--- src/rtl/arch_defs_pkg.sv ---
// Shared architecture definitions: bus width, output-port FIFO depth and the
// output-port FSM state type.
package arch_defs_pkg;

   localparam int DATA_WIDTH    = 8;
   localparam int OUTPORT_DEPTH = 4;

   typedef enum logic {
      IDLE    = 1'b0,
      PRESENT = 1'b1
   } outport_state_t;

endpackage

--- src/rtl/output_port_ctrl_if.sv ---
// Valid/ready handshake between the output port controller (master) and the
// external output peripheral (slave).
interface output_port_ctrl_if #(
   parameter int DATA_WIDTH = arch_defs_pkg::DATA_WIDTH
);

   logic [DATA_WIDTH-1:0] periph_data;
   logic                  periph_valid;
   logic                  periph_ready;

   modport master (
      output periph_data,
      output periph_valid,
      input  periph_ready
   );

   modport slave (
      input  periph_data,
      input  periph_valid,
      output periph_ready
   );

endinterface

--- src/rtl/sync_fifo.sv ---
// Single-clock FIFO with a combinational head and an occupancy count.
// push while full and pop while empty are ignored.
module sync_fifo #(
   parameter int DATA_WIDTH = 8,
   parameter int DEPTH      = 4
) (
   input  logic                    clk,
   input  logic                    reset,
   input  logic                    push,
   input  logic                    pop,
   input  logic [DATA_WIDTH-1:0]   din,
   output logic [DATA_WIDTH-1:0]   dout,
   output logic [$clog2(DEPTH):0]  count
);
   import arch_defs_pkg::*;

   localparam int AW = $clog2(DEPTH);

   logic [DATA_WIDTH-1:0] mem_q [DEPTH];
   logic [AW-1:0]         wr_ptr_q;
   logic [AW-1:0]         rd_ptr_q;
   logic [AW:0]           count_q;
   logic                  do_push;
   logic                  do_pop;

   always_comb begin
      do_push = push && (count_q != (AW+1)'(DEPTH));
      do_pop  = pop && (count_q != '0);
   end

   // storage carries no reset; only pointers and count define its contents
   always_ff @(posedge clk) begin
      if (do_push) begin
         mem_q[wr_ptr_q] <= din;
      end
   end

   always_ff @(posedge clk) begin
      if (reset) begin
         wr_ptr_q <= '0;
         rd_ptr_q <= '0;
         count_q  <= '0;
      end else begin
         if (do_push) begin
            wr_ptr_q <= wr_ptr_q + 1'b1;
         end
         if (do_pop) begin
            rd_ptr_q <= rd_ptr_q + 1'b1;
         end
         case ({do_push, do_pop})
            2'b10:   count_q <= count_q + 1'b1;
            2'b01:   count_q <= count_q - 1'b1;
            default: count_q <= count_q;
         endcase
      end
   end

   assign dout  = mem_q[rd_ptr_q];
   assign count = count_q;

endmodule

--- src/rtl/output_port_ctrl.sv ---
// OUTA write sequencer: FIFO-buffered, valid/ready delivery to a slow output
// peripheral. OUTPORT_TIMEOUT_EN adds a handshake timeout and sticky flag.
//
// state   | meaning
// --------+------------------------------------------------------------
// IDLE    | nothing presented, periph_valid = 0
// PRESENT | holding register valid on periph_data, waiting for ready
module output_port_ctrl #(
   parameter int DATA_WIDTH     = arch_defs_pkg::DATA_WIDTH,
   parameter int DEPTH          = arch_defs_pkg::OUTPORT_DEPTH
`ifdef OUTPORT_TIMEOUT_EN
   ,
   parameter int TIMEOUT_CYCLES = 255
`endif
) (
   input  logic                    clk,
   input  logic                    reset,
   input  logic                    load_out,
   input  logic [DATA_WIDTH-1:0]   bus_in,
   output logic                    stall,
   output_port_ctrl_if.master      periph,
   output logic [DATA_WIDTH-1:0]   out_val,
   output logic [$clog2(DEPTH):0]  level,
   output logic                    overflow
`ifdef OUTPORT_TIMEOUT_EN
   ,
   output logic                    timeout
`endif
);
   import arch_defs_pkg::*;

   localparam int LVL_W = $clog2(DEPTH) + 1;

   outport_state_t        state_q;
   logic                  valid_q;
   logic [DATA_WIDTH-1:0] hold_q;
   logic [DATA_WIDTH-1:0] out_val_q;
   logic                  overflow_q;

   logic [DATA_WIDTH-1:0] fifo_dout;
   logic [LVL_W-1:0]      fifo_count;
   logic                  fifo_empty;
   logic                  fifo_full;
   logic                  handshake;
   logic                  expire;
   logic                  done;
   logic                  bypass;
   logic                  push;
   logic                  pop;

`ifdef OUTPORT_TIMEOUT_EN
   logic [7:0]            wait_q;
   logic                  timeout_q;
`endif

   always_comb begin
      fifo_empty = (fifo_count == '0);
      fifo_full  = (fifo_count == LVL_W'(DEPTH));
      handshake  = valid_q && periph.periph_ready;
`ifdef OUTPORT_TIMEOUT_EN
      expire     = valid_q && !periph.periph_ready
                   && (wait_q == 8'(TIMEOUT_CYCLES - 1));
`else
      expire     = 1'b0;
`endif
      done       = handshake || expire;
      // bypass only when nothing is queued, so a new word never overtakes
      bypass     = (state_q == IDLE) && fifo_empty && load_out;
      push       = load_out && !fifo_full && !bypass;
      pop        = !fifo_empty && ((state_q == IDLE) || done);
   end

   sync_fifo #(
      .DATA_WIDTH (DATA_WIDTH),
      .DEPTH      (DEPTH)
   ) u_fifo (
      .clk   (clk),
      .reset (reset),
      .push  (push),
      .pop   (pop),
      .din   (bus_in),
      .dout  (fifo_dout),
      .count (fifo_count)
   );

   always_ff @(posedge clk) begin
      if (reset) begin
         state_q    <= IDLE;
         valid_q    <= 1'b0;
         hold_q     <= '0;
         out_val_q  <= '0;
         overflow_q <= 1'b0;
`ifdef OUTPORT_TIMEOUT_EN
         wait_q     <= '0;
         timeout_q  <= 1'b0;
`endif
      end else begin
         // full check uses the pre-edge count, so a same-cycle pop does not save the write
         if (load_out && fifo_full) begin
            overflow_q <= 1'b1;
         end
         if (handshake) begin
            out_val_q <= hold_q;
         end
         case (state_q)
            IDLE: begin
               if (pop) begin
                  hold_q  <= fifo_dout;
                  valid_q <= 1'b1;
                  state_q <= PRESENT;
               end else if (bypass) begin
                  hold_q  <= bus_in;
                  valid_q <= 1'b1;
                  state_q <= PRESENT;
               end
            end
            PRESENT: begin
               if (done) begin
                  if (pop) begin
                     hold_q <= fifo_dout;
                  end else begin
                     valid_q <= 1'b0;
                     state_q <= IDLE;
                  end
               end
            end
         endcase
`ifdef OUTPORT_TIMEOUT_EN
         if (state_q == PRESENT && !done && !periph.periph_ready) begin
            wait_q <= wait_q + 1'b1;
         end else begin
            wait_q <= '0;
         end
         if (expire) begin
            timeout_q <= 1'b1;
         end
`endif
      end
   end

   assign stall               = fifo_full;
   assign level               = fifo_count;
   assign periph.periph_data  = hold_q;
   assign periph.periph_valid = valid_q;
   assign out_val             = out_val_q;
   assign overflow            = overflow_q;
`ifdef OUTPORT_TIMEOUT_EN
   assign timeout             = timeout_q;
`endif

endmodule

--- src/flat_wrapper.sv ---
// flat-port wrapper written by rule: the top's interface ports become plain ports
module output_port_ctrl_flat import arch_defs_pkg::*;
#(
   parameter int DATA_WIDTH     = arch_defs_pkg::DATA_WIDTH,
   parameter int DEPTH          = arch_defs_pkg::OUTPORT_DEPTH

)
  (clk, reset, load_out, bus_in, stall, out_val, level, overflow, periph_periph_data, periph_periph_valid, periph_periph_ready);
  output_port_ctrl_if #(.DATA_WIDTH(DATA_WIDTH)) periph_i ();
  input  logic clk;
  input  logic reset;
  input  logic load_out;
  input  logic [DATA_WIDTH-1:0] bus_in;
  output logic stall;
  output logic [DATA_WIDTH-1:0] out_val;
  output logic [$clog2(DEPTH):0] level;
  output logic overflow;
  output wire logic [$bits(periph_i.periph_data)-1:0] periph_periph_data;
  output wire logic [$bits(periph_i.periph_valid)-1:0] periph_periph_valid;
  input wire logic [$bits(periph_i.periph_ready)-1:0] periph_periph_ready;
  assign periph_periph_data = periph_i.periph_data;
  assign periph_periph_valid = periph_i.periph_valid;
  assign periph_i.periph_ready = periph_periph_ready;
  output_port_ctrl #(.DATA_WIDTH(DATA_WIDTH), .DEPTH(DEPTH)) u_core (.clk(clk), .reset(reset), .load_out(load_out), .bus_in(bus_in), .stall(stall), .periph(periph_i), .out_val(out_val), .level(level), .overflow(overflow));
endmodule
--- config.mk ---
export PLATFORM = asap7
export DESIGN_NAME = output_port_ctrl_flat
export DESIGN_NICKNAME = d
export VERILOG_FILES = /design/src/rtl/arch_defs_pkg.sv /design/src/rtl/output_port_ctrl_if.sv /design/src/rtl/sync_fifo.sv /design/src/rtl/output_port_ctrl.sv /design/src/flat_wrapper.sv
export SDC_FILE = /design/constraint.sdc
export NUM_CORES = 1
export LEC_CHECK = 0
export BUFFER_PORTS_ARGS = -buffer_cell BUFx2_ASAP7_75t_R
export CAP_MARGIN = 20
export CORE_UTILIZATION = 30
export CORNER = BC
export DETAILED_ROUTE_END_ITERATION = 16
export SYNTH_ARGS = -nofsm -noshare
export SYNTH_HDL_FRONTEND = slang
export SYNTH_HIERARCHICAL = 1
export SYNTH_MINIMUM_KEEP_SIZE = 0
export SYNTH_SLANG_ARGS = --single-unit
--- constraint.sdc ---
# times in ps, capacitances in fF
create_clock -name clk -period 400 [get_ports clk]
set_input_delay 20 -clock clk [delete_from_list [all_inputs] [get_ports clk]]
set_output_delay 20 -clock clk [all_outputs]
set_load 1 [all_outputs]
--- asap7_excerpts/config.mk ---
# Excerpt of asap7/config.mk
# The design's config.mk overrides what is set with ?=.
export DONT_USE_CELLS          = *x1p*_ASAP7* *xp*_ASAP7*
export DONT_USE_CELLS          += SDF* ICG*
export PLACE_DENSITY ?= 0.60
export MIN_ROUTING_LAYER       ?= M2
export MIN_CLK_ROUTING_LAYER   ?= M4
export MAX_ROUTING_LAYER       ?= M7
--- asap7_excerpts/tech.lef ---
# Excerpt of asap7/lef/asap7_tech_1x_201209.lef
LAYER M2
  TYPE ROUTING ;
  DIRECTION HORIZONTAL ;
  WIDTH 0.018 ;
  PITCH 0.045 0.036 ;
END M2
LAYER M3
  TYPE ROUTING ;
  DIRECTION VERTICAL ;
  PITCH 0.036 ;
  WIDTH 0.018 ;
END M3
LAYER M4
  TYPE ROUTING ;
  DIRECTION HORIZONTAL ;
  PITCH 0.048 ;
  WIDTH 0.024 ;
END M4
LAYER M5
  TYPE ROUTING ;
  DIRECTION VERTICAL ;
  PITCH 0.048 ;
  WIDTH 0.024 ;
END M5
LAYER M6
  TYPE ROUTING ;
  DIRECTION HORIZONTAL ;
  PITCH 0.064 ;
  WIDTH 0.032 ;
END M6
LAYER M7
  TYPE ROUTING ;
  DIRECTION VERTICAL ;
  PITCH 0.064 ;
  WIDTH 0.032 ;
  TYPE ROUTING ;
  DIRECTION VERTICAL ;
END M7
# Excerpt of asap7/lef/asap7sc7p5t_28_R_1x_220121a.lef
SITE asap7sc7p5t
  CLASS CORE ;
  SIZE 0.054 BY 0.270 ;
END asap7sc7p5t
--- asap7_excerpts/setRC.tcl ---
# Excerpt of asap7/setRC.tcl
# Resistance in kohm and capacitance in fF, per um of wire. Final timing uses extracted values instead.
set_layer_rc -layer M2 -resistance 4.62311E-02 -capacitance 1.84542E-01
set_layer_rc -layer M3 -resistance 3.63251E-02 -capacitance 1.53955E-01
set_layer_rc -layer M4 -resistance 2.03083E-02 -capacitance 1.89434E-01
set_layer_rc -layer M5 -resistance 1.93005E-02 -capacitance 1.71593E-01
set_layer_rc -layer M6 -resistance 1.18619E-02 -capacitance 1.76146E-01
set_layer_rc -layer M7 -resistance 1.25311E-02 -capacitance 1.47030E-01
set_wire_rc -signal -resistance 3.23151E-02 -capacitance 1.73323E-01
set_wire_rc -clock -resistance 5.13971E-02 -capacitance 1.44549E-01
--- asap7_excerpts/cells.lib ---
/* An excerpt, not the whole library; the values are those that the flow read. Cells: for some kinds
   of gate, the type with the most instances after synthesis of run 1. Some cells of the worst setup
   path after layout of run 1 are included. Some of that path's arcs have their delay table, with
   only the index points near the path's slews and loads. Of an arc's conditions, only those that
   set its delay on the path are kept. The other tables are samples, cut to their first index
   points. Units and nominal conditions, the same in each file, are given once. Other cells,
   attributes and tables are omitted. */
/* asap7/lib/NLDM/asap7sc7p5t_AO_RVT_FF_nldm_211120.lib.gz */
library (asap7sc7p5t_AO_RVT_FF_nldm_211120) {
  delay_model : table_lookup;
  capacitive_load_unit (1,ff);
  leakage_power_unit : "1pW";
  time_unit : "1ps";
  voltage_unit : "1V";
  nom_temperature : 0;
  nom_voltage : 0.77;
  operating_conditions (PVT_0P77V_0C) {
    process : 1;
    temperature : 0;
    voltage : 0.77;
  }
  lu_table_template (delay_template_7x7_x1) {
    variable_1 : input_net_transition;
    variable_2 : total_output_net_capacitance;
  }
  power_lut_template (power_template_7x7_x1) {
    variable_1 : input_transition_time;
    variable_2 : total_output_net_capacitance;
  }
  cell (AO21x1_ASAP7_75t_R) {
    area : 0.08748;
    leakage_power () {
      value : 82.0151;
    }
    pin (Y) {
      direction : output;
      function : "(A1 * A2) + (B)";
      max_capacitance : 46.08;
      internal_power () {
        related_pin : "B";
        when : "(!A1 * !A2)";
        rise_power (power_template_7x7_x1) {
          index_1 ("5, 10");
          index_2 ("0.72, 1.44");
          values ( \
            "0.124563, 0.130423", \
            "0.118582, 0.123404" \
          );
        }
      }
    }
    pin (A1) {
      direction : input;
      capacitance : 0.620008;
    }
    pin (A2) {
      direction : input;
      capacitance : 0.634173;
    }
    pin (B) {
      direction : input;
      capacitance : 0.634463;
    }
  }
  cell (AO21x2_ASAP7_75t_R) {
    area : 0.10206;
    pin (Y) {
      direction : output;
      function : "(A1 * A2) + (B)";
      max_capacitance : 92.16;
      timing () {
        related_pin : "A2";
        timing_sense : positive_unate;
        timing_type : combinational;
        cell_rise (delay_template_7x7_x1) {
          index_1 ("20, 40, 80");
          index_2 ("1.44, 2.88");
          values ( \
            "19.1779, 21.6981", \
            "22.9414, 25.502", \
            "27.7747, 30.4032" \
          );
        }
      }
    }
    pin (A1) {
      direction : input;
      capacitance : 0.619635;
    }
    pin (A2) {
      direction : input;
      capacitance : 0.635558;
    }
    pin (B) {
      direction : input;
      capacitance : 0.635811;
    }
  }
}
/* asap7/lib/NLDM/asap7sc7p5t_INVBUF_RVT_FF_nldm_220122.lib.gz */
library (asap7sc7p5t_INVBUF_RVT_FF_nldm_211120) {
  lu_table_template (delay_template_7x7_x1) {
    variable_1 : input_net_transition;
    variable_2 : total_output_net_capacitance;
  }
  cell (INVx1_ASAP7_75t_R) {
    area : 0.04374;
    leakage_power () {
      value : 32.6162;
    }
    pin (Y) {
      direction : output;
      function : "!A";
      max_capacitance : 46.08;
      timing () {
        related_pin : "A";
        timing_sense : negative_unate;
        timing_type : combinational;
        cell_fall (delay_template_7x7_x1) {
          index_1 ("40, 80");
          index_2 ("2.88, 5.76, 11.52");
          values ( \
            "18.6943, 27.2499, 40.9069", \
            "24.021, 35.6269, 53.035" \
          );
        }
      }
    }
    pin (A) {
      direction : input;
      capacitance : 0.683716;
    }
  }
}
/* asap7/lib/NLDM/asap7sc7p5t_OA_RVT_FF_nldm_211120.lib.gz */
library (asap7sc7p5t_OA_RVT_FF_nldm_211120) {
  lu_table_template (delay_template_7x7_x1) {
    variable_1 : input_net_transition;
    variable_2 : total_output_net_capacitance;
  }
  cell (OA211x2_ASAP7_75t_R) {
    area : 0.11664;
    pin (Y) {
      direction : output;
      function : "(A1 * B * C) + (A2 * B * C)";
      max_capacitance : 92.16;
      timing () {
        related_pin : "B";
        timing_sense : positive_unate;
        timing_type : combinational;
        when : "(A1 * A2 * C)";
        cell_fall (delay_template_7x7_x1) {
          index_1 ("20, 40");
          index_2 ("5.76, 11.52, 23.04");
          values ( \
            "37.7473, 45.4664, 59.4371", \
            "44.6696, 52.339, 66.1468" \
          );
        }
      }
    }
    pin (A1) {
      direction : input;
      capacitance : 0.541166;
    }
    pin (A2) {
      direction : input;
      capacitance : 0.570419;
    }
    pin (B) {
      direction : input;
      capacitance : 0.437017;
    }
    pin (C) {
      direction : input;
      capacitance : 0.447261;
    }
  }
}
/* asap7/lib/NLDM/asap7sc7p5t_SIMPLE_RVT_FF_nldm_211120.lib.gz */
library (asap7sc7p5t_SIMPLE_RVT_FF_nldm_250407) {
  lu_table_template (delay_template_7x7) {
    variable_1 : input_net_transition;
    variable_2 : total_output_net_capacitance;
  }
  cell (AND3x1_ASAP7_75t_R) {
    area : 0.08748;
    pin (Y) {
      direction : output;
      function : "(A * B * C)";
      max_capacitance : 46.08;
      timing () {
        related_pin : "C";
        timing_sense : positive_unate;
        timing_type : combinational;
        cell_fall (delay_template_7x7) {
          index_1 ("40, 80");
          index_2 ("2.88, 5.76");
          values ( \
            "25.6933, 32.5355", \
            "31.4229, 38.2771" \
          );
        }
      }
    }
    pin (A) {
      direction : input;
      capacitance : 0.653322;
    }
    pin (B) {
      direction : input;
      capacitance : 0.612447;
    }
    pin (C) {
      direction : input;
      capacitance : 0.645417;
    }
  }
  cell (NAND2x2_ASAP7_75t_R) {
    area : 0.1458;
    pin (Y) {
      direction : output;
      function : "(!A) + (!B)";
      max_capacitance : 92.16;
      timing () {
        related_pin : "B";
        timing_sense : negative_unate;
        timing_type : combinational;
        cell_rise (delay_template_7x7) {
          index_1 ("10, 20, 40");
          index_2 ("2.88, 5.76, 11.52, 23.04");
          values ( \
            "10.0419, 14.0515, 21.8378, 37.182", \
            "12.9648, 17.418, 25.23, 40.6147", \
            "17.103, 22.9483, 32.1045, 47.5638" \
          );
        }
      }
    }
    pin (A) {
      direction : input;
      capacitance : 2.09909;
    }
    pin (B) {
      direction : input;
      capacitance : 2.22176;
    }
  }
  cell (NOR3x2_ASAP7_75t_R) {
    area : 0.2916;
    pin (Y) {
      direction : output;
      function : "(!A * !B * !C)";
      max_capacitance : 92.16;
      timing () {
        related_pin : "A";
        timing_sense : negative_unate;
        timing_type : combinational;
        cell_rise (delay_template_7x7) {
          index_1 ("10, 20, 40");
          index_2 ("5.76, 11.52");
          values ( \
            "14.1009, 21.7628", \
            "16.9854, 24.6814", \
            "21.2357, 30.4601" \
          );
        }
      }
    }
    pin (A) {
      direction : input;
      capacitance : 2.90047;
    }
    pin (B) {
      direction : input;
      capacitance : 2.83544;
    }
    pin (C) {
      direction : input;
      capacitance : 2.63188;
    }
  }
}
/* asap7/lib/NLDM/asap7sc7p5t_SEQ_RVT_FF_nldm_220123.lib */
library (asap7sc7p5t_SEQ_RVT_FF_nldm_220123) {
  lu_table_template (delay_template_7x7) {
    variable_1 : input_net_transition;
    variable_2 : total_output_net_capacitance;
  }
  power_lut_template (passive_power_template_7x1) {
    variable_1 : input_transition_time;
  }
  cell (DFFHQNx1_ASAP7_75t_R) {
    area : 0.2916;
    leakage_power () {
      value : 150.698;
    }
    pin (QN) {
      direction : output;
      function : "IQN";
      max_capacitance : 46.08;
      timing () {
        related_pin : "CLK";
        timing_sense : non_unate;
        timing_type : rising_edge;
        cell_rise (delay_template_7x7) {
          index_1 ("10, 20");
          index_2 ("5.76, 11.52");
          values ( \
            "53.2093, 69.1807", \
            "55.7888, 71.7458" \
          );
        }
      }
    }
    pin (CLK) {
      direction : input;
      capacitance : 0.52201;
      internal_power () {
        when : "(!D * !QN)";
        fall_power (passive_power_template_7x1) {
          index_1 ("5, 10");
          values ( \
            "0.729938, 0.724046" \
          );
        }
      }
    }
    pin (D) {
      direction : input;
      capacitance : 0.62135;
    }
    ff (IQN,IQNN) {
      clocked_on : "CLK";
      next_state : "!D";
    }
  }
}
==> After elaboration in Yosys (flattened, before gate mapping) <==
Memories as Yosys holds them, arrays and structs flattened. A register that Yosys moved wholly into a read port is not among the register bits.
Cells that the tools add are included.
{ "word_totals": {"input_bits": 12, "register_bits": 26, "mem_bits_rw": 32, "out_inout_bits": 22, "n_memories": 1, "elab_cells": 60} }
{ "classes": {"n_addsub": 4, "n_bitwise": 1, "muxes": 20, "eq_ne": 8, "n_reduce_logical": 18} }
{ "memory_table": {"columns": ["memory", "words", "word_bits", "read_ports", "rd_ports_with_merged_regs", "write_ports", "line", "rtl"], "rows": [
  ["u_core.u_fifo.mem_q", 4, 8, 1, 1, 1, "sync_fifo.sv:19", "logic [DATA_WIDTH-1:0] mem_q [DEPTH];"]
]} }
{ "op_table": {"columns": ["operator", "count"], "rows": [
  ["$mux 8", 4],
  ["$pmux 8 s2", 1],
  ["$mux 1", 10],
  ["$logic_and 1x1->1", 9],
  ["$ne 2x2->1 const B", 3],
  ["$pmux 3 s2", 1],
  ["$reduce_and 3->1", 2],
  ["$add 2x1->2 const B", 2],
  ["$mux 2", 2],
  ["$pmux 1 s2", 2],
  ["$add 3x1->3 const B", 1],
  ["$eq 3x3->1 const B", 1],
  ["$logic_not 1->1", 3],
  ["$logic_not 3->1", 1],
  ["$ne 3x2->1 const B", 1],
  ["$ne 3x3->1 const B", 1],
  ["$reduce_bool 3->1", 1],
  ["$sub 3x1->3 const B", 1],
  ["$eq 2x1->1 const B", 1],
  ["$eq 2x2->1 const B", 1],
  ["$reduce_bool 2->1", 1],
  ["$logic_or 1x1->1", 1],
  ["$not 1->1", 1]
]} }

==> Depth between registers and ports, before layout <==
Gate-level depths: netlist of run 1.
{ "logic_depth": {"depth_word": 8, "mapped_depth": 10, "ltp_nobuf": 9} }

==> By module <==
Netlist of run 1, hierarchy kept.
{ "modules_own_cells": {"columns": ["mod", "seq_area_each_um2", "cells_each", "instances", "area_per_inst_um2"], "rows": [
  ["sync_fifo", 11.956, 226, 1, 28.446],
  ["output_port_ctrl", 5.540, 115, 1, 14.303]
]} }

==> Worst setup path after synthesis of run 1 <==
OpenSTA, ideal clock, no wires.
{ "synth_timing": {"kind": "flip-flop to flip-flop", "startpoint": "reg u_core.u_fifo.count_q[1] (netlist: u_core/u_fifo/count[1])", "endpoint": "mem u_core.u_fifo.mem_q[1][0]", "stages_incl_launch_ff": 9, "setup_ps": 15.2, "path_slack_ps": 145.6, "arrival_time_ps": 239.3, "path_cell_list": "DFFHQNx1 INVx1 NOR3x2 NAND2x1 AND3x1 OA211x2 BUFx3 AND3x1 AO21x1"} }
{ "synth_between": {"elab_chain_cells": 8, "word_cells_on_any_way": 12, "cone_classes": "2 x eq/ne; 2 x mux; 8 x reduce/logical"} }
{ "synth_lines": {"columns": ["element", "line", "rtl"], "rows": [
  ["start, declared", "sync_fifo.sv:22", "logic [AW:0] count_q;"],
  ["start signal, assigned", "sync_fifo.sv:51", "2'b10: count_q <= count_q + 1'b1;"],
  ["start signal, assigned", "sync_fifo.sv:52", "2'b01: count_q <= count_q - 1'b1;"],
  ["start signal, assigned", "sync_fifo.sv:53", "default: count_q <= count_q;"],
  ["$logic_not 3->1", "output_port_ctrl.sv:57", "fifo_empty = (fifo_count == '0);"],
  ["$logic_and 1x1->1 (2 in a row)", "output_port_ctrl.sv:68", "bypass = (state_q == IDLE) && fifo_empty && load_out;"],
  ["$logic_not 1->1", "output_port_ctrl.sv:69", "push = load_out && !fifo_full && !bypass;"],
  ["$logic_and 1x1->1 (*)", "output_port_ctrl.sv:69", null],
  ["named net u_core.push", "output_port_ctrl.sv:48", "logic push;"],
  ["$logic_and 1x1->1 (*)", "sync_fifo.sv:27", "do_push = push && (count_q != (AW+1)'(DEPTH));"],
  ["$mux 1 (*)", "sync_fifo.sv:33", "if (do_push) begin"],
  ["$mux 1 (not written as such) (*)", "sync_fifo.sv:34", "mem_q[wr_ptr_q] <= din;"],
  ["end, declared", "sync_fifo.sv:19", null]
]} }
The timed path passes the listed nets; every way through them passes the cells marked *.

==> Worst setup path after layout of run 1 <==
{ "layout_timing": {"startpoint": "reg u_core.u_fifo.count_q[2] (netlist: u_core/u_fifo/count[2])", "endpoint": "mem u_core.u_fifo.mem_q[2][3]"} }
The elaborated chain is that of the path after synthesis.

==> The excerpt's cells in the synthesized netlist of run 1 <==
{ "synth_cells_by_type": {"columns": ["lib_cell", "count", "area_um2"], "rows": [
  ["DFFHQNx1", 60, 17.496],
  ["INVx1", 54, 2.362],
  ["AO21x1", 50, 4.374],
  ["AND3x1", 30, 2.624],
  ["OA211x2", 29, 3.383],
  ["AO21x2", 9, 0.919],
  ["NAND2x2", 3, 0.437],
  ["NOR3x2", 1, 0.292],
  ["types not in the excerpt (20)", 105, 10.862],
  ["all cells", 341, 42.749]
]} }

==> Worst setup path after layout of run 1, arc by arc <==
With extracted wires. A load is pins plus wire; the timer also models wire resistance, so a delay can differ from the table's value at that load.
{ "layout_path_start": {"kind": "flip-flop to flip-flop", "launch_clk_at_ps": 45.1} }
{ "layout_path_arcs": {"columns": ["lib_cell", "pins", "edge_in_out", "input_wire_delay_ps", "in_slew_ps", "fanout", "load_cap_fF", "arc_delay_ps", "out_arrival_ps"], "rows": [
  ["DFFHQNx1", "CLK->QN", "rise->rise", 0.0, 14.6, 11, 8.55, 61.3, 106.4],
  ["INVx1", "A->Y", "rise->fall", 1.6, 60.8, 4, 5.06, 28.9, 136.8],
  ["NOR3x2", "A->Y", "fall->rise", 0.5, 39.6, 10, 8.59, 25.2, 162.5],
  ["NAND2x1", "B->Y", "rise->fall", 1.0, 38.9, 9, 6.55, 26.6, 190.1],
  ["AND3x1", "C->Y", "fall->fall", 0.3, 46.8, 7, 4.29, 29.8, 220.2],
  ["OA211x2", "B->Y", "fall->fall", 0.4, 24.8, 9, 9.17, 43.0, 263.6],
  ["NAND2x2", "B->Y", "fall->rise", 2.3, 33.2, 8, 6.87, 22.4, 288.2],
  ["AO21x2", "A2->Y", "rise->rise", 0.7, 41.0, 1, 0.68, 21.7, 310.6]
]} }
{ "layout_path_end": {"arrival_time_ps": 310.7, "required_time_ps": 437.4, "path_slack_ps": 126.8} }

==> reports/results.ini, run 1 <==
[clocking]
cts_tree=built
clkSlewWorstSetupHoldPaths_ps=16
clock_path_buffers=2
cts.repair.resized=0
cts_made_buffers=9
htree_levels=3
cts_hold_buf=10
root_buffer=BUFx4
cts_setup_buffers=0
clk_latency_ps=45
numClockSinks=60

[routing]
dr_wl_m3_um=350
m4_length_um=65
vias=2899
remaining_drc_errors=0
first_iter_violations=56
wl_per_cell_um=1.71
drt_first_pass_iters=4
antenna_left=0
drt-m2-wl_um=363
wl_um=797
via_per_inst=6.23

[worst_setup_path]
reg2reg_to=u_core/u_fifo/mem_q[2][3]
end_kind=register
worstSetupStartpointType=register
reg2reg_depth=7
cp_slowest_cell=DFFHQNx1
worstReg2RegStart=u_core/u_fifo/count[2]
timing_worst_setup_path_type=reg -> reg
startpoint=u_core/u_fifo/count[2]
crit_fanout=11
timing.critical_path.cells=INVx1, NOR3x2, NAND2x1, AND3x1, OA211x2, NAND2x2, AO21x2
rrSetupSlack_ps=127
setup.worst_path.end=u_core/u_fifo/mem_q[2][3]
max_stage_delay_ps=61
worst_ep_arrival_time_ps=311
required_ps=437

[final_layout]
design_area_um2=47.8
layout-drive-gt1-share_pct=33.2
final_cell_mix=60 x DFFHQNx1, 54 x INVx1, 50 x AO21x1
fill_cells=679
antenna_cells=0
utilization_pct=34.6
area_growth_pct=11.8
nNetsFinal=386
final_common_cell=DFFHQNx1

[synthesis]
ys_seq_elements=60
syn-cell-area_um2=42.7
yosys.area.top_type=DFFHQNx1
synthCells=341
syn-num-nets=353
synthTopCellsByArea=DFFHQNx1 41%, AO21x1 10%, OA211x2 7.9%
yosysWarnings=34
avgSynthCellArea_um2=0.125
yosys.area.top_type_share_pct=40.9
ys_seq_area_share_pct=40.9
synth_cell_types=28

[sta]
skew_ps=2.63
rsz0062_at_grt=false
worst_pin_slew_ps=201
fin_ws_ps=127
clock.fmax_mhz=3660
maxSlewViolCount=0
finalHoldViolations=0
final.setup.tns_ps=0
fin_crit_sh_pct=68.3
timing.slew.headroom_pct=37.3
min_period_ps=273
setup_violations=0

[placement]
io_buffers=33
gp_congestion=0.543
place_hpwl_um=566
placed_area_um2=45.3
dp_worst_setup_slack_ps=129

[floorplanning]
io-pin-count=34
start_util_pct=31.0
fp.dieW_um=13.9
fp.dieH_um=13.9
core_um2=138
die_area_um2=194
num_rows=43

[pwr]
seqPwrFrac_pct=47.2
ir_drop_mv=2.77
power_leakage_nw=28.4
power_switching_uw=208
swShare_pct=27.9
intPower_uw=536
combPwrFrac_pct=28.7
clock_power_share_pct=24.1
p_per_area_nw_per_um2=15600
total_power_uw=744

[global_routing]
grt_usage_pct=5.14
grt-ovfl-total=0
grt_max_degree=33
grt_pass1_wl_um=1270
first_global_vias=2664

[hold_path]
hp-class=in -> reg
hold_depth=3

[run]
maxCapViolCount=0

[status]
status=completed

==> flip-flops by register name, indices dropped and copies added (netlist names), named ones only <==
name,flops
u_core/out_val,8
u_core/overflow,1
u_core/periph.periph_data,8
u_core/periph.periph_valid,1
u_core/state_q,1
u_core/u_fifo/count,3
u_core/u_fifo/mem_q,32
u_core/u_fifo/rd_ptr_q,2
u_core/u_fifo/wr_ptr_q,2
==> cell type report <==
| class | count | area, um^2 | share of cell area, % |
|---|---|---|---|
| multi-input combinational | 204 | 20.4 | 42.7 |
| sequential | 60 | 17.5 | 36.6 |
| timing repair buffer | 43 | 3.13 | 6.56 |
| tap | 86 | 2.51 | 5.25 |
| inverter | 56 | 2.49 | 5.22 |
| clock buffer | 14 | 1.57 | 3.30 |
| clock inverter | 2 | 0.175 | 0.366 |
==> layer usage <==
metal	part of all wire (%)	track usage, %	up-vias
M1	-	-	1215
M2	46	12.2	1547
M3	44	9.21	116
M4	8.2	2.28	21
M5	2.1	1.56	0
M6	0	0	0
M7	0	0	-
==> stage by stage <==
step	instances	hold WS (ps)
floorplan	341	14.7
global placement	439	33.0
detailed placement	439	33.4
CTS	465	3.20
global route	465	2.65
finish	465	4.97
==> worst max-delay path, delay by kind of cell, from the launching register on <==
kind / cells / cell delay (ps)
DFF: 1 / 61
and+or+nand+nor: 4 / 104
AOI/OAI and AO/OA: 2 / 65
buffers and inverters: 1 / 29
==> synth_stat cells <==
| library cell | instances |
|---|---|
| AND2x2 | 5 |
| AND3x1 | 30 |
| AND3x2 | 1 |
| AO21x1 | 50 |
| AO21x2 | 9 |
| AO221x1 | 8 |
| AOI21x1 | 3 |
| AOI22x1 | 2 |
| BUFx12f | 1 |
| BUFx2 | 8 |
| BUFx3 | 4 |
| BUFx6f | 8 |
| DFFHQNx1 | 60 |
| INVx1 | 54 |
| INVx2 | 1 |
| INVx3 | 1 |
| NAND2x1 | 19 |
| NAND2x2 | 3 |
| NOR2x1 | 18 |
| NOR3x2 | 1 |
| OA211x2 | 29 |
| OA21x2 | 13 |
| OAI21x1 | 2 |
| OR3x1 | 6 |
| OR3x2 | 2 |
| XNOR2x2 | 1 |
| XOR2x1 | 1 |
| XOR2x2 | 1 |
==> power groups by stage <==
stage,registers [mW],clock network (mW),logic [mW]
2_1_floorplan,0.352,0,0.197
3_3_place_gp,0.359,0,0.210
3_5_place_dp,0.360,0,0.211
4_1_cts,0.351,0.183,0.214
5_1_grt,0.354,0.190,0.224
6_report,0.351,0.179,0.213
==> worst min-delay path by stage <==
stage | to | slack, ps | start
after detailed placement | u_core/u_fifo/count[0] | 33 | reset
after global routing | u_core/u_fifo/mem_q[3][4] | 3 | bus_in[4]
after floorplan | u_core/u_fifo/count[0] | 15 | reset
after global placement | u_core/u_fifo/count[0] | 33 | reset
after CTS | u_core/u_fifo/mem_q[3][4] | 3 | bus_in[4]
final | u_core/u_fifo/mem_q[3][4] | 5 | bus_in[4]
==> cells by family after synthesis <==
family                 synth area share [%]
XOR/XNOR                               1.16
AND/OR/NAND/NOR                        18.4
AO/OA/AOI/OAI                          28.2
flip-flops                             40.9
buffers and inverters                  11.4
Note: power is estimated with default switching activity, not from simulation.
==> run 2, diff against run 1 <==
Settings changed: ABC_AREA from default to 1.
Clock period 400 ps to 280 ps, I/O delays scaled along.
==> run 2 against run 1 <==
Net effect:
- sequential power is 77% higher
- flip-flop and latch count stayed put
- area after synthesis decreased by 2.7%
- maximum frequency up 8.8%
- synthesized cell count shrank 4.7%
- wire length down 11%
- hold slack got worse by 3.9 ps
- critical path depth increased by 2
- die area is 2.3% lower
- first-iteration DRC count down 39%
- combinational power grew to 3.3 times the previous value
- largest cell class unchanged
==> reports/results.ini, run 2 <==
[sta]
final.setup.tns_ps=0
holdWs_ps=1.10
maxSlewViolCount=0
worst_pin_slew_ps=126
skew_ps=2.34
finalHoldViolations=0
setup_violations=0
clock.fmax_mhz=3980
rsz0062_at_grt=false
fin_crit_sh_pct=89.7
min_period_ps=251
timing.slew.headroom_pct=60.7

[routing]
wl_um=709
remaining_drc_errors=0
via_per_inst=5.69
m4_length_um=27
antenna_left=0
drt_first_pass_iters=2
dr_wl_m3_um=308
drt-m2-wl_um=348
vias=2688
first_iter_violations=34
wl_per_cell_um=1.50

[placement]
placed_area_um2=45.8
place_hpwl_um=521
gp_congestion=0.509
io_buffers=33

[floorplanning]
fp.dieW_um=13.8
core_um2=136
fp.dieH_um=13.8
start_util_pct=30.6
io-pin-count=34
die_area_um2=190
num_rows=43

[final_layout]
final_common_cell=DFFHQNx1
nNetsFinal=393
antenna_cells=0
area_growth_pct=18.9
final_cell_mix=60 x DFFHQNx1, 53 x BUFx2, 50 x OA21x2
layout-drive-gt1-share_pct=37.3
design_area_um2=49.4
largest_register_ff_count=32
top_register=u_core/u_fifo/mem_q

[synthesis]
synthTopCellsByArea=DFFHQNx1 42%, OA21x2 12%, NAND2x1 9.7%
syn-num-nets=337
synth_xor_area_share_pct=0.386
yosysMostFrequentCell=DFFHQNx1
ys_seq_area_share_pct=42.1
synth_common_cells=60 x DFFHQNx1, 50 x OA21x2, 46 x NAND2x1
yosys.area.top_type_share_pct=42.1
synth_cell_types=22
synth-compound-area-share_pct=32.8
synth_comb_area_leader=compound AO/OA/AOI/OAI gates
ys_seq_elements=60
syn-cell-area_um2=41.6
yosys_most_used_dff=DFFHQNx1
yosysWarnings=34
yosys.area.top_type=DFFHQNx1
async_flop_share_pct=0
synthCells=325
synth-simple-area-share_pct=16.9
synth_fa_ha_area_share_pct=0
avgSynthCellArea_um2=0.128

[clocking]
cts_tree=built
cts_setup_buffers=0
clock_path_buffers=2
clkSlewWorstSetupHoldPaths_ps=17
clk_latency_ps=45
numClockSinks=60
cts_made_buffers=9
cts.repair.resized=0
cts_hold_buf=18
root_buffer=BUFx4
htree_levels=3

[worst_setup_path]
reg2reg_depth=9
crit_cells=9
startpoint=u_core/u_fifo/count[0]
worstSetupStartpointType=register
max_stage_delay_ps=39
critPathTopFamily=simple AND/OR/NAND/NOR gates
timing_worst_setup_path_type=reg -> reg
timing.critical_path.cells=INVx1, NOR3x2, AND2x2, NOR3x1, OAI21x1, NOR2x2, NAND2x2, NAND2x1, OA21x2
cp_slowest_cell=DFFHQNx1
end_kind=register
path_buf_inv=1
worstReg2RegStart=u_core/u_fifo/count[0]
rrSetupSlack_ps=29
worst_ep_arrival_time_ps=289
required_ps=318
reg2reg_to=u_core/u_fifo/mem_q[3][0]
crit_fanout=17
setup.worst_path.end=u_core/u_fifo/mem_q[3][0]

[run]
maxCapViolCount=0

[global_routing]
grt_usage_pct=4.78
grt_max_degree=19
grt-ovfl-total=0
grt_pass1_wl_um=1190
first_global_vias=2610

[hold_path]
hp-class=in -> reg
hold_depth=4

[pwr]
swShare_pct=35.0
intPower_mw=1.06
combPwrFrac_pct=42.7
power_leakage_nw=29.4
power_switching_uw=572
p_per_area_nw_per_um2=33100
seqPwrFrac_pct=37.9
ir_drop_mv=7.02
clock_power_share_pct=19.4

[status]
status=completed

[run 2: power groups by stage]
| stage | Sequential, mW | Combinational (mW) | Clock [mW] |
|---|---|---|---|
| 2_1_floorplan | 0.630 | 0.615 | 0 |
| 3_3_place_gp | 0.633 | 0.690 | 0 |
| 3_5_place_dp | 0.633 | 0.694 | 0 |
| 4_1_cts | 0.621 | 0.703 | 0.322 |
| 5_1_grt | 0.627 | 0.739 | 0.332 |
| 6_report | 0.620 | 0.698 | 0.317 |
[run 2: metrics by stage]
stage | power (mW) | utilization, % | worst slack (ps) | instances
after floorplan | 1.25 | - | 1.68 | 325
after global placement | 1.32 | 33.7 | 29.4 | 436
after detailed placement | 1.33 | 33.7 | 28.5 | 436
after CTS | 1.65 | 36.2 | 30.3 | 470
after global routing | 1.70 | 36.3 | 17.5 | 472
final | 1.64 | 36.3 | 28.9 | 472
[run 2: routing by layer]
| metal | global-route usage [%] | share of wire, % |
|---|---|---|
| M5 | 2.25 | 3.4 |
| M6 | 0 | 0 |
| M4 | 1.10 | 3.8 |
| M3 | 8.47 | 43 |
| M2 | 11.7 | 49 |
| M7 | 0 | 0 |
[run 2: area by class of cell]
cell class                 count  area, um^2
timing repair buffer          59        4.39
multi-input combinational    206        20.8
clock inverter                 3       0.262
clock buffer                  13        1.94
inverter                      45        2.03
sequential                    60        17.5
fill                         653        86.6
tap                           86        2.51
[run 2: how the worst min path moves through the flow]
stage                          from                      endpoint  slack, ps
after floorplan               reset    u_core/periph.periph_valid          9
after global placement        reset    u_core/periph.periph_valid         28
after detailed placement      reset    u_core/periph.periph_valid         28
after CTS                 bus_in[3]     u_core/u_fifo/mem_q[0][3]        0.2
after global routing      bus_in[6]  u_core/periph.periph_data[6]        0.5
final                     bus_in[6]  u_core/periph.periph_data[6]          1
[run 2: worst min-delay path, stage by stage]
cell	delay, ps
BUFx2	10
BUFx2	17
AOI21x1	10
AOI21x1	6
[run 2: logic make-up after synthesis]
family,count (synthesis)
flops,60
compound gates,133
buf+inv,59
simple gates,72
xor+xnor,1
==> run 3, diff against run 2 <==
--- a/config.mk
+++ b/config.mk
@@ -13,2 +13,3 @@
 export DETAILED_ROUTE_END_ITERATION = 16
+export SETUP_SLACK_MARGIN = 50.0
 export SYNTH_ARGS = -nofsm -noshare
==> constraint.sdc (replaced) <==
# times in ps, capacitances in fF
create_clock -name clk -period 280 [get_ports clk]
set_input_delay 56 -clock clk [delete_from_list [all_inputs] [get_ports clk]]
set_output_delay 56 -clock clk [all_outputs]
set_load 1 [all_outputs]
==> run 3 against run 2 <==
Net effect:
- critical path depth stayed put
- via count is 2.7% higher
- hold slack better by 19 ps
- global-route usage is 0.21 points higher
- sequential power is 0.8% higher
- sequential share of layout area is 0.78 points higher
- setup slack better by 31 ps
- clock-buffer cell count stayed put
- maximum frequency is 14% higher
- critical path type unchanged
- critical endpoint is now u_core/u_fifo/wr_ptr_q[1]
==> reports/results.ini, run 3 (synthesized netlist as in run 2, its figures left out) <==
[floorplanning]
fp.dieW_um=13.8
fp.dieH_um=13.8
start_util_pct=30.6
num_rows=43
core_um2=136
io-pin-count=34
die_area_um2=190

[hold_path]
hold_end=u_core/periph.periph_valid
hp-class=in -> reg
hold_start=reset
hold_depth=2

[routing]
via_per_inst=6.04
wl_per_cell_um=1.60
drt_first_pass_iters=2
vias=2761
remaining_drc_errors=0
wl_um=732
antenna_left=0
first_iter_violations=21

[global_routing]
first_global_vias=2609
grt-ovfl-total=0
grt_pass1_wl_um=1230
grt_usage_pct=4.98
grt_max_degree=19

[final_layout]
largest_register_ff_count=32
layout-drive-gt1-share_pct=36.4
antenna_cells=0
fill_cells=660
nNetsFinal=378
final_cells=457
final_common_cell=DFFHQNx1
top_register=u_core/u_fifo/mem_q
area_growth_pct=16.5
final_cell_mix=58 x DFFHQNx1, 50 x OA21x2, 46 x NAND2x1

[pwr]
seqPwrFrac_pct=39.3
ir_drop_mv=7.06
power_leakage_nw=29.1
intPower_mw=1.02
clock_power_share_pct=16.3
swShare_pct=35.9
combPwrFrac_pct=44.4
total_power_mw=1.59
p_per_area_nw_per_um2=32800
power_switching_uw=572

[worst_setup_path]
timing_worst_setup_path_type=reg -> reg
cp_slowest_cell=DFFHQNx1
worstReg2RegStart=u_core/u_fifo/count[2]
path_buf_inv=2
cp_common_cell=NOR3x2
rrSetupSlack_ps=60
crit_fanout=9
critPathTopFamily=simple AND/OR/NAND/NOR gates
reg2reg_to=u_core/u_fifo/wr_ptr_q[1]
end_kind=register
max_stage_delay_ps=47
reg2reg_depth=9
worst_ep_arrival_time_ps=258
required_ps=318
worstSetupStartpointType=register
timing.critical_path.cells=INVx3, NOR3x2, AND2x4, NOR3x2, OAI21x1, NOR2x2, BUFx6f, NAND2x2, AND3x2

[status]
status=completed

[clocking]
htree_levels=3
clock_path_buffers=2
clkSlewWorstSetupHoldPaths_ps=15
cts_made_buffers=9
numClockSinks=60
clk_latency_ps=46
root_buffer=BUFx4
cts_tree=built

[placement]
dp_cells=434
gp_congestion=0.513
place_hpwl_um=521
io_buffers=33

[sta]
maxSlewViolCount=0
fin_crit_sh_pct=78.5
min_period_ps=220
finalHoldViolations=0
setup_violations=0
final.setup.tns_ps=0
worst_pin_slew_ps=130
timing.slew.headroom_pct=59.4
skew_ps=2.83
rsz0062_at_grt=false
clock.fmax_mhz=4550

[run]
maxCapViolCount=0

[run 3: cell type report]
type	instances	area [um^2]	area share [%]
inverters	45	2.10	4.33
multi-input cells	208	21.3	44.0
flip-flops and latches	60	17.5	36.2
clock inverters	3	0.219	0.451
clock buffers	13	1.53	3.16
well taps	86	2.51	5.18
repair buffers	42	3.25	6.71
[run 3: repair_timing]
action                                 CTS  global route
cloned                                   2             0
endpoints found under the hold margin    0             0
gates resized for setup                  3             2
setup endpoints to repair               33            34
setup buffers                            4             1
pin swaps                                3             1
hold buffers                             0             0
[run 3: worst max-delay path by stage]
stage	from	to	slack, ps	cells after the start
after floorplan	u_core/u_fifo/count[0]	u_core/u_fifo/mem_q[3][6]	36	11
after global placement	u_core/u_fifo/count[2]	u_core/u_fifo/mem_q[3][1]	38	8
after detailed placement	u_core/u_fifo/count[2]	u_core/u_fifo/mem_q[3][4]	36	8
after CTS	u_core/u_fifo/count[2]	u_core/u_fifo/wr_ptr_q[1]	50	8
after global routing	u_core/u_fifo/count[2]	u_core/u_fifo/mem_q[3][5]	52	9
final	u_core/u_fifo/count[2]	u_core/u_fifo/wr_ptr_q[1]	60	9
[run 3: metal layers]
metal,part of all wire (%),track usage [%],wire [um],vias to the layer above
M5,2.6,1.25,19,0
M7,0,0,0,-
M4,5.2,2.09,38,30
M2,45,11.5,326,1484
M3,48,9.47,348,105
M6,0,0,0,0
M1,-,-,-,1142
[run 3: per-stage QoR]
step | utilization, % | cell area, um^2 | setup slack [ps] | hold WS (ps)
floorplan | - | 42.0 | 35.9 | 43.2
global placement | 33.7 | 45.8 | 37.8 | 44.4
detailed placement | 33.7 | 45.8 | 36.4 | 44.1
CTS | 35.5 | 48.3 | 50.2 | 19.8
global route | 35.6 | 48.4 | 52.0 | 18.7
finish | 35.6 | 48.4 | 60.2 | 20.0
[run 3: power by group through the flow]
stage / Combinational (mW) / Clock [mW] / Sequential (mW)
2_1_floorplan: 0.627 / 0 / 0.633
3_3_place_gp: 0.686 / 0 / 0.641
3_5_place_dp: 0.689 / 0 / 0.641
4_1_cts: 0.711 / 0.264 / 0.625
5_1_grt: 0.744 / 0.273 / 0.632
6_report: 0.706 / 0.260 / 0.625
